<file path="src/rtl/sar_pkg.sv">
// sar_pkg: shared definitions for the SAR control stage.
//   sar_state_t   - conversion FSM states
//   SAR_NBIT_MAX  - largest supported resolution
//   sar_latency() - cycles from the edge accepting start to dout_valid high
package sar_pkg;

    localparam int SAR_NBIT_MAX = 16;

    typedef enum logic [2:0] {
        IDLE   = 3'd0,
        RESET  = 3'd1,
        SAMPLE = 3'd2,
        SHARE  = 3'd3,
        CONV   = 3'd4,
        DONE   = 3'd5
    } sar_state_t;

    // One acceptance cycle, RESET, SAMPLE, one SHARE cycle, NBIT CONV
    // cycles; dout_valid is registered on the edge entering DONE.
    function automatic int sar_latency(input int nbit, input int rst_cyc,
                                       input int smp_cyc);
        return rst_cyc + smp_cyc + nbit + 2;
    endfunction

endpackage

</file>
<file path="src/rtl/sar_phase_cnt.sv">
// sar_phase_cnt: loadable down-counter with a zero flag, used to time the
// RESET and SAMPLE phases of the SAR controller.
// Ports:
//   clk, rstn  - clock, asynchronous active-low reset
//   load       - load load_val (has priority over dec)
//   load_val   - value loaded on load
//   dec        - decrement by one; saturates at zero
//   zero       - counter is zero
module sar_phase_cnt #(
    parameter int W = 4
) (
    input  logic         clk,
    input  logic         rstn,
    input  logic         load,
    input  logic [W-1:0] load_val,
    input  logic         dec,
    output logic         zero
);

    logic [W-1:0] cnt;

    always_ff @(posedge clk or negedge rstn) begin
        if (!rstn) begin
            cnt <= '0;
        end else if (load) begin
            cnt <= load_val;
        end else if (dec && (cnt != '0)) begin
            cnt <= cnt - W'(1);
        end
    end

    assign zero = (cnt == '0);

endmodule

</file>
<file path="src/rtl/sar_ctrl.sv">
// sar_ctrl: SAR ADC control stage. Sequences the sample-and-hold through
// reset, track and charge-share phases, then runs an NBIT-step binary
// search on the comparator decision and reports the final code.
// Build option: define SAR_CTRL_FREERUN_EN to restart a new conversion
// directly from DONE (free-running after the first start).
// Ports:
//   clk, rstn   - conversion clock, asynchronous active-low reset
//   start       - conversion request, sampled only in IDLE
//   comp        - comparator decision, 1 = keep the current trial bit
//   snh_rst     - S/H reset phase
//   sample      - S/H track phase
//   cs_trigger  - S/H charge-share pulse (one cycle)
//   cmp_en      - comparator enable, high during CONV
//   dac_code    - trial code to the CDAC
//   dout        - last completed conversion result
//   dout_valid  - one-cycle strobe qualifying dout
//   busy        - high in every state except IDLE
//   fsm_state   - current FSM state (debug observation)
module sar_ctrl
    import sar_pkg::*;
#(
    parameter int NBIT    = 8,
    parameter int RST_CYC = 2,
    parameter int SMP_CYC = 4
) (
    input  logic            clk,
    input  logic            rstn,
    input  logic            start,
    input  logic            comp,
    output logic            snh_rst,
    output logic            sample,
    output logic            cs_trigger,
    output logic            cmp_en,
    output logic [NBIT-1:0] dac_code,
    output logic [NBIT-1:0] dout,
    output logic            dout_valid,
    output logic            busy,
    output sar_state_t      fsm_state
);

    localparam int CNT_MAX = (RST_CYC > SMP_CYC) ? RST_CYC : SMP_CYC;
    localparam int CNT_W   = $clog2(CNT_MAX) + 1;
    localparam int IDX_W   = $clog2(NBIT);

    localparam logic [CNT_W-1:0] RST_LOAD = CNT_W'(RST_CYC - 1);
    localparam logic [CNT_W-1:0] SMP_LOAD = CNT_W'(SMP_CYC - 1);
    localparam logic [NBIT-1:0]  CODE_MSB = {1'b1, {(NBIT-1){1'b0}}};
    localparam logic [IDX_W-1:0] IDX_MSB  = IDX_W'(NBIT - 1);

    // Handshake: start is a level request. An edge in IDLE that sees start=1
    // accepts it; start at any other time has no effect. dout_valid is a
    // one-cycle strobe with no back-pressure; dout holds until the next
    // result or reset.

    sar_state_t       state;
    sar_state_t       next_state;
    logic             start_acc;
    logic [IDX_W-1:0] bit_idx;
    logic [IDX_W-1:0] bit_idx_nxt;
    logic [NBIT-1:0]  code_nxt;
    logic             cnt_load;
    logic             cnt_dec;
    logic [CNT_W-1:0] cnt_val;
    logic             cnt_zero;

    sar_phase_cnt #(
        .W (CNT_W)
    ) u_phase_cnt (
        .clk      (clk),
        .rstn     (rstn),
        .load     (cnt_load),
        .load_val (cnt_val),
        .dec      (cnt_dec),
        .zero     (cnt_zero)
    );

    // Next-state and phase-counter control.
    always_comb begin
        next_state = state;
        cnt_load   = 1'b0;
        cnt_dec    = 1'b0;
        cnt_val    = RST_LOAD;
        case (state)
            IDLE: begin
                if (start_acc) begin
                    next_state = RESET;
                    cnt_load   = 1'b1;
                    cnt_val    = RST_LOAD;
                end
            end
            RESET: begin
                if (cnt_zero) begin
                    next_state = SAMPLE;
                    cnt_load   = 1'b1;
                    cnt_val    = SMP_LOAD;
                end else begin
                    cnt_dec = 1'b1;
                end
            end
            SAMPLE: begin
                if (cnt_zero) begin
                    next_state = SHARE;
                end else begin
                    cnt_dec = 1'b1;
                end
            end
            SHARE: begin
                next_state = CONV;
            end
            CONV: begin
                if (bit_idx == '0) begin
                    next_state = DONE;
                end
            end
            DONE: begin
`ifdef SAR_CTRL_FREERUN_EN
                next_state = RESET;
                cnt_load   = 1'b1;
                cnt_val    = RST_LOAD;
`else
                next_state = IDLE;
`endif
            end
            default: begin
                next_state = IDLE;
            end
        endcase
    end

    // Binary-search datapath: resolve bit i from comp, then raise bit i-1
    // as the next trial. The MSB trial is loaded on entry to SHARE so the
    // CDAC has settled before the first comparison.
    always_comb begin
        code_nxt    = dac_code;
        bit_idx_nxt = bit_idx;
        if (state == CONV) begin
            if (!comp) begin
                code_nxt[bit_idx] = 1'b0;
            end
            if (bit_idx != '0) begin
                code_nxt[bit_idx - IDX_W'(1)] = 1'b1;
                bit_idx_nxt                   = bit_idx - IDX_W'(1);
            end
        end
        if (next_state == SHARE) begin
            code_nxt    = CODE_MSB;
            bit_idx_nxt = IDX_MSB;
        end
    end

    // Outputs are registered from next_state so they line up with the
    // state register. start is first captured in start_acc, which keeps
    // start off every output path and makes busy rise one cycle after the
    // accepting edge.
    always_ff @(posedge clk or negedge rstn) begin
        if (!rstn) begin
            state      <= IDLE;
            start_acc  <= 1'b0;
            bit_idx    <= '0;
            dac_code   <= '0;
            dout       <= '0;
            snh_rst    <= 1'b0;
            sample     <= 1'b0;
            cs_trigger <= 1'b0;
            cmp_en     <= 1'b0;
            dout_valid <= 1'b0;
            busy       <= 1'b0;
        end else begin
            state      <= next_state;
            start_acc  <= (state == IDLE) && start && !start_acc;
            bit_idx    <= bit_idx_nxt;
            dac_code   <= code_nxt;
            snh_rst    <= (next_state == RESET);
            sample     <= (next_state == SAMPLE);
            cs_trigger <= (next_state == SHARE);
            cmp_en     <= (next_state == CONV);
            dout_valid <= (next_state == DONE);
            busy       <= (next_state != IDLE);
            if ((state == CONV) && (next_state == DONE)) begin
                dout <= code_nxt;
            end
        end
    end

    assign fsm_state = state;

endmodule

</file>
<file path="config.mk">
export PLATFORM = ihp-sg13g2
export DESIGN_NAME = sar_ctrl
export DESIGN_NICKNAME = d
export VERILOG_FILES = /design/src/rtl/sar_pkg.sv /design/src/rtl/sar_phase_cnt.sv /design/src/rtl/sar_ctrl.sv
export SDC_FILE = /design/constraint.sdc
export NUM_CORES = 1
export LEC_CHECK = 0
export BUFFER_PORTS_ARGS = -buffer_cell sg13g2_buf_2
export CORE_MARGIN = 25
export CORE_UTILIZATION = 35
export DETAILED_ROUTE_END_ITERATION = 6
export PLACE_DENSITY_LB_ADDON = 0.25
export SLEW_MARGIN = 20
export SYNTH_ARGS = -nofsm -noshare
export SYNTH_HDL_FRONTEND = slang
export SYNTH_SLANG_ARGS = --single-unit
</file>
<file path="constraint.sdc">
create_clock -name clk -period 1.5 [get_ports clk]
set_clock_uncertainty 0.15 [all_clocks]
set_input_delay 0.225 -clock clk [delete_from_list [all_inputs] [get_ports clk]]
set_output_delay 0.225 -clock clk [all_outputs]
set_load 0.02 [all_outputs]
</file>
-- Yosys cells after proc, flatten, opt, wreduce, memory -nomap -nowiden
Index checks and enable logic that the tools add are counted.
- flip-flop bits (word level): 32
- bits in latches: 0
- bits in writable memories: 0
- memory bits (read-only): 0
- input port bits: 4
- word-level logic and storage cells: 74
- memories: 0
- add/sub/neg operators: 2
- multiply operators: 0
- divide/modulo/power cells: 0
- $lt $le $gt $ge: 4
- eq/ne operators: 9
- shift operators: 0
- muxes and demuxes: 26
- bitwise gates (word level): 3
- reduce and logical (&&, ||, !) cells: 18
- operators with widths (kind ; count):
    $mux 8 ; 5
    $mux 3 ; 9
    $pmux 3 s5 ; 1
    $eq 3x2->1 const B ; 4
    $eq 3x3->1 const B ; 3
    $logic_not 3->1 ; 3
    $reduce_bool 3->1 ; 3
    $and 8x8->8 ; 1
    $lt 3x4->1 const B ; 2
    $not 8->8 ; 1
    $or 8x8->8 ; 1
    $demux 1 s3 ; 2
    $eq 3x1->1 const B ; 2
    $ge 3x1->1 const B ; 2
    $logic_and 1x1->1 ; 6
    $mux 1 ; 6
    $reduce_bool 2->1 ; 3
    $sub 3x1->3 const B ; 2
    $mux 2 ; 2
    $pmux 1 s2 ; 1
    $reduce_and 2->1 ; 1
    $reduce_or 2->1 ; 1
    $logic_not 1->1 ; 1

-- Longest topological paths before layout
Gate-level depths: netlist (run 1).
- depth in word-level cells: 12
- gate-level depth with buffers: 7
- depth with buffers taken out: 4

-- Hierarchy
From an unflattened synthesis (run 1), not the netlist that was laid out.
- cell total of the unflattened synthesis: 139
- area total of the unflattened synthesis: 2630.8 µm²
- by module, submodules not included (module ; times used ; cells each ; area each (µm²)):
    sar_ctrl ; 1 ; 122 ; 2335.1
    sar_phase_cnt ; 1 ; 17 ; 295.7

-- Worst setup path before layout (run 1)
Ideal clock, no wire load.
- kind: register to register
- start: register state[1], in the netlist fsm_state[1]
- end: register dac_code[3]
- arrival: 855 ps
- path slack: 356 ps
- cell stages (with the launch flop): 6
- path buffers: 1
- path through: dfrbpq_1 buf_16 nor2_2 and2_2 nand3_1 a221oi_1
- word-level cells in the longest chain between the ends: 4
- elaborated cells between the ends (all ways): 13
- ends and longest elaborated chain (item ; line ; RTL):
    start, declared ; sar_ctrl.sv:55 ; sar_state_t state;
    start signal, assigned ; sar_ctrl.sv:169 ; state <= next_state;
    $eq 3x3->1, or another cell as far along ; sar_ctrl.sv:83, sar_ctrl.sv:136 ;
    $pmux 3 s5 ; sar_ctrl.sv:83 ; case (state)
    $eq 3x2->1 ; sar_ctrl.sv:145 ; if (next_state == SHARE) begin
    $mux 8 (*) ; sar_ctrl.sv:145 ;
    named net code_nxt[3] ; sar_ctrl.sv:60 ; logic [NBIT-1:0] code_nxt;
    end signal, assigned ; sar_ctrl.sv:172 ; dac_code <= code_nxt;
    end, declared ; sar_ctrl.sv:34 ; output logic [NBIT-1:0] dac_code,
Mark *: on every way through the listed nets, which the timed path passes. The rest lies on a longest branch.
A chain may end at the register's enable or synchronous reset.

-- Worst setup path in the final report (run 1)
- start: register state[1], in the netlist fsm_state[1]
- end: register bit_idx[1]
- word-level cells in the longest chain between the ends: 5
- elaborated cells between the ends (all ways): 15
- ends and longest elaborated chain (item ; line ; RTL):
    $eq 3x3->1, or another cell as far along ; sar_ctrl.sv:83, sar_ctrl.sv:136 ;
    $pmux 3 s5 ; sar_ctrl.sv:83 ;
    $eq 3x2->1 ; sar_ctrl.sv:145 ;
    $reduce_bool 2->1 (no line) ; - ;
    $reduce_and 2->1 (no line) ; - ;
    end signal, assigned ; sar_ctrl.sv:171 ; bit_idx <= bit_idx_nxt;
    end, declared ; sar_ctrl.sv:58 ; logic [IDX_W-1:0] bit_idx;
Parallel ways exist; a longest one is shown, timed or not.

==> results.toml, run 1 <==
[critical_path]
r2r_start = "fsm_state[1]"
reg2reg_depth = 5
r2r_end = "bit_idx[1]"
start_kind = "register"
slowest_delay_ns = 0.24
critical_path_depth = 5
worstPathArrival_ns = 1.19
end_kind = "register"
crit_required_ns = 1.45
r2r_slack_ns = 0.25
crit_chain = "nor2b_2 > nand2_1 > nor3_2 > buf_2 > nand3b_1"
crit_family = "simple AND/OR/NAND/NOR gates"
cp_num_buf_inv = 1
path_max_fanout = 7
path_class = "register to register"
cp_slowest_cell = "dfrbpq_1"

[power_and_ir_drop]
combPwrFrac_pct = 31.9
power.leakage_nw = 271
power.switching_uw = 954
p_clk_share_pct = 12.6
pwr-share-seq_pct = 55.5
swShare_pct = 29.3
powerDensity_nw_per_um2 = 1040
ir_drop_v = 0.00567
internal_power_mw = 2.30

[flow_run]
maxCapViolCount = 0

[timing]
post-route-min-period_ns = 1.25
setup_viol = 0
hold_violations = 0
drv_fanout = 0
drv_slew = 0
rsz0062_at_grt = "no"
fin_setup_tns_ns = 0
max_slew_margin_pct = 88.5
max_freq_ghz = 0.803
fin_crit_sh_pct = 83.0
max_slew.worst_pin.slew_ns = 0.289

[clock_tree]
htreeDepth = 3
cts-root-buf = "buf_4"
cts_setup_buffers = 0
cts_buffers = 9
clockBufferDepth = 2
clock_sinks = 32
cts.clk_slew.worst_paths_ns = 0.04
cts_tree = "built"
insertion_delay_ns = 0.22

[synth]
yosysMostFrequentCell = "dfrbpq_1"
synthFlopType = "dfrbpq_1"
synth_top_area_share_pct = 57.6
ys_types = 28
netlist_top_cells_count = "dfrbpq_1 (32), a21oi_1 (14), nand2_1 (13)"
yosysSeqAreaShare_pct = 57.6
avgSynthCellArea_sq_um = 18.6
yosys_warnings = 1
synth_area_sq_um = 2720
synth_area_leaders = "dfrbpq_1 (58%), a21oi_1 (4.7%), mux2_1 (4.0%), o21ai_1 (3.7%), nand2_1 (3.5%)"
synth_seq_cells = 32
synth_cells = 146
syn_nets = 150
synth_top_cell_by_area = "dfrbpq_1"

[global_route]
antenna_found_initial = 0
grt_pass1_vias = 1310
grt_pass1_wl_mm = 8.16
gr-usage-all-layers_pct = 3.88
grt.overflow.total = 0
grt_max_degree = 9

[die]
taps = 0
ioPinCount = 29
rows = 22
die_h_um = 138
coreArea_sq_um = 7260
start_util_pct = 37.4
die-width_um = 138
die-area_sq_um = 19100

[drt]
wirelength_metal2_mm = 2.81
wl_per_cell_um = 25.3
via_count = 1185
ant_nets = 0
wl_metal3_mm = 2.11
metal4_wirelength_um = 56
vias_per_cell = 6.02
drt_pre_antenna_iters = 4
drt_iter0_drc = 52
wl_mm = 4.98
post-route-drc-count = 0

[cells_and_area]
nets = 203
n_antenna_cell = 0
area_delta_synth_final_pct = 15.1
drive_gt1_share_pct = 21.8
layoutNonFillerInstCount = 197

[placement]
gp_congestion = 0.475
port_buffers = 28
dp.cells = 187
hpwl_mm = 3.90

[min_path]
holdCritPathClass = "input pin to register"
worstHoldPathCells = 3
whs_endpoint = "dout[0]"
hold_path.startpoint = "comp"

[run_status]
status = "completed"
-- power groups by stage --
stage                     Sequential [mW]  Combinational, mW  Clock [mW]
after global routing                 1.84               1.18       0.455
final                                1.81               1.04       0.411
after CTS                            1.81               1.06       0.419
after detailed placement             1.82               1.05           0
after global placement               1.81               1.04           0
after floorplan                      1.93              0.579           0
-- repair_timing --
item                       CTS  global route
setup endpoints to repair    0             0
hold buffers                 1             0
resized for setup            0             0
hold endpoints to repair     1             0
-- state kept, by name, summed over array words and instances (netlist names) --
signal and cells:
fsm_state 3, u_phase_cnt.cnt 3, dac_code 8, sample 1, dout_valid 1, dout 8
bit_idx 3, start_acc 1, cmp_en 1, cs_trigger 1, busy 1, snh_rst 1
-- cell families (layout without fill, tap and decap cells) --
kind of cell    count (synthesis)  in the layout  synth area share, %
compound gates                 33             33                 12.1
buf+inv                        18             69                 7.34
mux                             6              6                 4.00
simple gates                   57             57                 18.9
flops                          32             32                 57.6
-- routing by layer --
metal	vias to the layer above	global-route usage [%]	part of all wire, %
Metal1	633	-	-
Metal2	538	10.3	56
Metal3	14	5.68	42
Metal4	0	0.0468	1.1
Metal5	-	0	0
-- final cells by class --
type                    count  area [sq um]
fillers                   456          4140
flip-flops and latches     32          1570
multi-input cells          96           953
repair buffers             50           425
clock buffers               9           131
inverters                  10          54.4
-- stage by stage --
| stage | worst slack (ns) | power [mW] | cell area (sq um) | utilization, % | hold slack, ns |
|---|---|---|---|---|---|
| after floorplan | 0.356 | 2.51 | 2720 | - | 0.137 |
| after global placement | 0.315 | 2.85 | 2980 | 41.0 | 0.121 |
| after detailed placement | 0.272 | 2.87 | 2980 | 41.1 | 0.130 |
| after CTS | 0.243 | 3.29 | 3130 | 43.1 | 0.0413 |
| after global routing | 0.137 | 3.47 | 3130 | 43.1 | 0.0399 |
| final | 0.255 | 3.26 | 3130 | 43.1 | 0.0494 |
-- how the worst max path moves through the flow --
| stage | from | end | slack [ns] |
|---|---|---|---|
| 2_1_floorplan | fsm_state[1] | dac_code[3] | 0.36 |
| 3_3_place_gp | fsm_state[1] | bit_idx[1] | 0.32 |
| 3_5_place_dp | fsm_state[2] | dac_code[3] | 0.27 |
| 4_1_cts | fsm_state[2] | dac_code[3] | 0.24 |
| 5_1_grt | fsm_state[2] | dac_code[3] | 0.14 |
| 6_report | fsm_state[1] | bit_idx[1] | 0.25 |
-- cells in the final DEF, fill, tap and decap left out --
cell / instances
and2_1: 5
nand2_1: 13
nand4_1: 2
buf_1: 20
a21oi_1: 14
nand3_1: 7
buf_2: 29
a221oi_1: 3
mux2_1: 6
nor3_1: 4
nand3b_1: 3
dfrbpq_1: 32
nand2b_1: 2
o21ai_1: 11
nor3_2: 1
or2_1: 4
a22oi_1: 2
nor4_1: 1
inv_1: 10
nor2_2: 1
nor2b_1: 3
dlygate4sd3_1: 1
a21o_1: 3
nor2b_2: 2
nor2_1: 8
buf_4: 9
and2_2: 1
-- worst min-delay path: cells and delay by family --
kind | cells | cell delay [ns]
AND/OR/NAND/NOR | 1 | 0.04
AO/OA/AOI/OAI | 1 | 0.05
buffers and inverters | 1 | 0.07
Power figures use the tool's default switching activity.
==> run 2, diff against run 1 <==
Clock period 1.5 ns to 1.1 ns, I/O delays scaled along.
==> run 2 against run 1 <==
Net effect: combinational power is 48% higher; first-iteration DRC count is 7.7% higher; hold slack got worse by 0.022 ns.
==> results.toml, run 2 (synthesized netlist as in run 1, its figures left out) <==
[run_status]
status = "completed"

[critical_path]
crit_family = "buffers and inverters"
path_class = "input pin to register"
start_kind = "input pin"
r2r_start = "fsm_state[2]"
slowest_delay_ns = 0.36
end_kind = "register"
cp_num_buf_inv = 2
crit_required_ns = 1.04
path_max_fanout = 4
startpoint = "comp"
crit_chain = "dlygate4sd3_1 > buf_2 > nor2_2 > nand4_1 > nand2_1 > a221oi_1"
worstPathArrival_ns = 1.02
cp_slowest_cell = "dlygate4sd3_1"

[clock_tree]
htreeDepth = 3
clock_sinks = 32
cts.clk_slew.worst_paths_ns = 0.04
cts-root-buf = "buf_4"
insertion_delay_ns = 0.22
cts_buffers = 9
cts_tree = "built"
clockBufferDepth = 2

[global_route]
gr-usage-all-layers_pct = 3.83
grt_pass1_wl_mm = 7.97
grt_pass1_vias = 1240
antenna_found_initial = 0
grt_max_degree = 9
grt.overflow.total = 0

[cells_and_area]
final_common_cell = "buf_2"
drive_gt1_share_pct = 28.0
largest_registers = "dac_code: 8 flops, dout: 8 flops"
layoutNonFillerInstCount = 214
n_antenna_cell = 0
nets = 214
area_delta_synth_final_pct = 22.3
fillers = 439
layout_common_cells = "buf_2 (37), dfrbpq_1 (30), buf_1 (26), nand2_1 (13), a21oi_1 (13)"
design_area_sq_um = 3330

[placement]
gp_congestion = 0.495
place_area_sq_um = 3050
port_buffers = 28
hpwl_mm = 3.97
dp.cells = 192

[flow_run]
maxCapViolCount = 0

[timing]
fin_crit_sh_pct = 97.8
max_freq_ghz = 0.929
max_slew_margin_pct = 92.0
drv_fanout = 0
hold_ws_ns = 0.0279
hold_violations = 0
setup_viol = 0
post-route-min-period_ns = 1.08
max_slew.worst_pin.slew_ns = 0.200
fin_setup_tns_ns = 0
rsz0062_at_grt = "yes"
drv_slew = 0

[drt]
vias_per_cell = 5.77
ant_nets = 0
wl_per_cell_um = 24.6
post-route-drc-count = 0
wl_mm = 5.27
via_count = 1234
drt_pre_antenna_iters = 5
drt_iter0_drc = 56

[die]
die-width_um = 138
start_util_pct = 37.4
rows = 22
die-area_sq_um = 19100
ioPinCount = 29
taps = 0
coreArea_sq_um = 7260
die_h_um = 138

[power_and_ir_drop]
ir_drop_v = 0.00781
power.leakage_nw = 263
powerDensity_nw_per_um2 = 1390

[min_path]
holdCritPathClass = "input pin to asynchronous set/reset pin"
run 2: cell types whose count changed in the layout (fill, tap and decap cells not counted), moves of 2 or more:
| cell | delta |
|---|---|
| buf_1 | +6 |
| buf_2 | +8 |
| dfrbpq_1 | -2 |
| dfrbpq_2 | +2 |
run 2: worst paths after layout:
check                                     end  slack, ns  cells past startpoint
hold reg to reg                       dout[0]       0.14                      2
max in group asynchronous         dac_code[4]       0.50                      2
setup / recovery                  dac_code[5]       0.02                      6
min in group clk                      dout[0]       0.14                      2
setup reg to reg           u_phase_cnt.cnt[1]       0.05                      5
hold / removal                      start_acc       0.03                      1
run 2: per-layer routing:
layer,wire length (um),vias up,global-route usage (%)
Metal1,-,660,-
Metal2,2870,557,10.0
Metal3,2310,17,5.79
Metal4,88,0,0
Metal5,0,-,0
run 2: what timing repair did:
action,4_1_cts,5_1_grt
endpoints found under the setup margin,0,21
setup buffers,0,5
hold buffers,2,0
endpoints found under the hold margin,2,0
resized for setup,0,11
run 2: cell type report:
cell class / count / area (sq um) / share of cell area (%)
sequential: 32 / 1570 / 47.2
multi-input combinational: 96 / 974 / 29.3
timing repair buffer: 61 / 552 / 16.6
clock buffer: 15 / 174 / 5.24
inverter: 10 / 54.4 / 1.64
run 2: power by group:
group          switching, mW  internal [mW]
combinational          0.864          0.676
sequential             0.201           2.24
clock                  0.277          0.360
total                   1.34           3.27
run 2: stage by stage:
step | utilization, % | setup slack (ns) | power, mW
after floorplan | - | 0.00401 | 3.42
after detailed placement | 41.9 | 0.0256 | 3.95
final | 45.8 | 0.0239 | 4.61
after CTS | 44.8 | 0.0143 | 4.61
after global placement | 41.9 | 0.0574 | 3.91
after global routing | 45.8 | -0.00992 | 4.90
==> run 3, diff against run 2 <==
Settings changed: CELL_PAD_IN_SITES_DETAIL_PLACEMENT set to 0, CELL_PAD_IN_SITES_GLOBAL_PLACEMENT set to 1, PLACE_DENSITY set to 0.74, PLACE_DENSITY_LB_ADDON 0.25 to unset.
==> run 3 against run 2 <==
Net effect: register-to-register slack about the same; maximum frequency up 0.27%; non-clock buffer count decreased by 6; clock power up 2%; utilization decreased by 0.87 points; first-iteration DRC count grew 7.1%; largest power group unchanged.
==> results.toml, run 3 (synthesized netlist as in run 1, its figures left out) <==
[global_route]
gr-usage-all-layers_pct = 3.80
grt_pass1_vias = 1292
grt_pass1_wl_mm = 8.16
antenna_found_initial = 0
grt.overflow.total = 0
grt_max_degree = 9

[die]
die-area_sq_um = 19100
rows = 22
die_h_um = 138
die-width_um = 138
start_util_pct = 37.4
taps = 0
coreArea_sq_um = 7260
ioPinCount = 29

[run_status]
status = "completed"

[drt]
wl_metal3_mm = 2.36
metal4_wirelength_um = 133
drt_pre_antenna_iters = 4
ant_nets = 0
top_layer = "Metal4"
post-route-drc-count = 0
drt_iter0_drc = 60
wirelength_metal2_mm = 2.69
wl_mm = 5.18
vias_per_cell = 5.94
wl_per_cell_um = 24.9
via_count = 1236

[clock_tree]
clock_sinks = 32
cts_buffers = 9
clockBufferDepth = 2
cts.clk_slew.worst_paths_ns = 0.04
insertion_delay_ns = 0.22
cts_tree = "built"
htreeDepth = 3
cts-root-buf = "buf_4"

[cells_and_area]
final_util_pct = 44.9
fillers = 442
largest_registers = "dac_code: 8 flops, dout: 8 flops"
n_antenna_cell = 0
nets = 208
layout_common_cells = "buf_2 (35), dfrbpq_1 (27), buf_1 (22), a21oi_1 (14), nand2_1 (13)"
final_common_cell = "buf_2"
layoutNonFillerInstCount = 208
area_delta_synth_final_pct = 19.9
drive_gt1_share_pct = 27.9

[critical_path]
reg2reg_depth = 4
endpoint = "dac_code[5]"
start_kind = "input pin"
path_max_fanout = 4
worstPathArrival_ns = 1.02
end_kind = "register"
startpoint = "comp"
r2r_start = "fsm_state[2]"
path_class = "input pin to register"
r2r_end = "dout[2]"
crit_required_ns = 1.05
r2r_slack_ns = 0.06

[timing]
drv_slew = 0
max_slew_margin_pct = 91.4
max_freq_ghz = 0.932
rsz0062_at_grt = "yes"
max_slew.worst_pin.slew_ns = 0.215
fin_crit_sh_pct = 97.6
post-route-min-period_ns = 1.07
setup_viol = 0
hold_violations = 0
drv_fanout = 0

[placement]
port_buffers = 28
dp.cells = 190
gp_congestion = 0.477
hpwl_mm = 3.97

[min_path]
holdCritPathClass = "input pin to asynchronous set/reset pin"

[power_and_ir_drop]
finalPower_mw = 4.59
power.leakage_nw = 267
powerDensity_nw_per_um2 = 1410
ir_drop_v = 0.00727

[flow_run]
maxCapViolCount = 0
## run 3: changes by cell type in the layout (fill, tap and decap cells not counted), sizes merged
cell / previous run / this run
buf: 74 / 68
## run 3: worst max-delay path, cell delays in order
cell and delay [ns]:
dlygate4sd3_1 0.36, buf_2 0.09, nor2_1 0.09, nand4_1 0.17, nand2_1 0.07, a221oi_1 0.06
## run 3: worst min-delay path by stage
stage | slack, ns | end | cells after the start
2_1_floorplan | 0.10 | start_acc | 1
6_report | 0.03 | dac_code[7] | 1
3_3_place_gp | 0.12 | dout[3] | 2
3_5_place_dp | 0.13 | dout[3] | 2
4_1_cts | 0.03 | dac_code[7] | 1
5_1_grt | 0.03 | dac_code[7] | 1
## run 3: cell type report
type,count,area [sq um],area share [%]
Multi-Input combinational cell,96,962,29.5
Clock buffer,15,174,5.34
Timing Repair Buffer,55,495,15.2
Sequential cell,32,1580,48.3
Inverter,10,54.4,1.67
## run 3: per-stage QoR
step | area (sq um) | TNS [ns] | setup slack, ns | hold slack [ns]
2_1_floorplan | 2720 | 0 | 0.00401 | 0.102
5_1_grt | 3260 | -0.00626 | -0.00626 | 0.0258
4_1_cts | 3220 | 0 | 0.000937 | 0.0334
3_3_place_gp | 3010 | -0.0154 | -0.0154 | 0.124
3_5_place_dp | 3010 | -0.0240 | -0.0187 | 0.126
6_report | 3260 | 0 | 0.0268 | 0.0319
## run 3: repair_timing
item	in CTS	in global routing
setup buffers	0	1
hold buffers	2	0
resized for setup	1	12
endpoints found under the setup margin	2	23
pin swaps	0	0
hold endpoints to repair	2	0
## run 3: metal layers
metal   vias to the layer above  track usage (%)
Metal5                        -                0
Metal2                      567             9.41
Metal1                      644                -
Metal4                        0                0
Metal3                       25             6.15
## run 3: power breakdown
part / switching [mW] / internal [mW] / total (mW)
Clock: 0.287 / 0.360 / 0.647
Sequential: 0.224 / 2.25 / 2.47
Combinational: 0.822 / 0.648 / 1.47
Total: 1.33 / 3.26 / 4.59
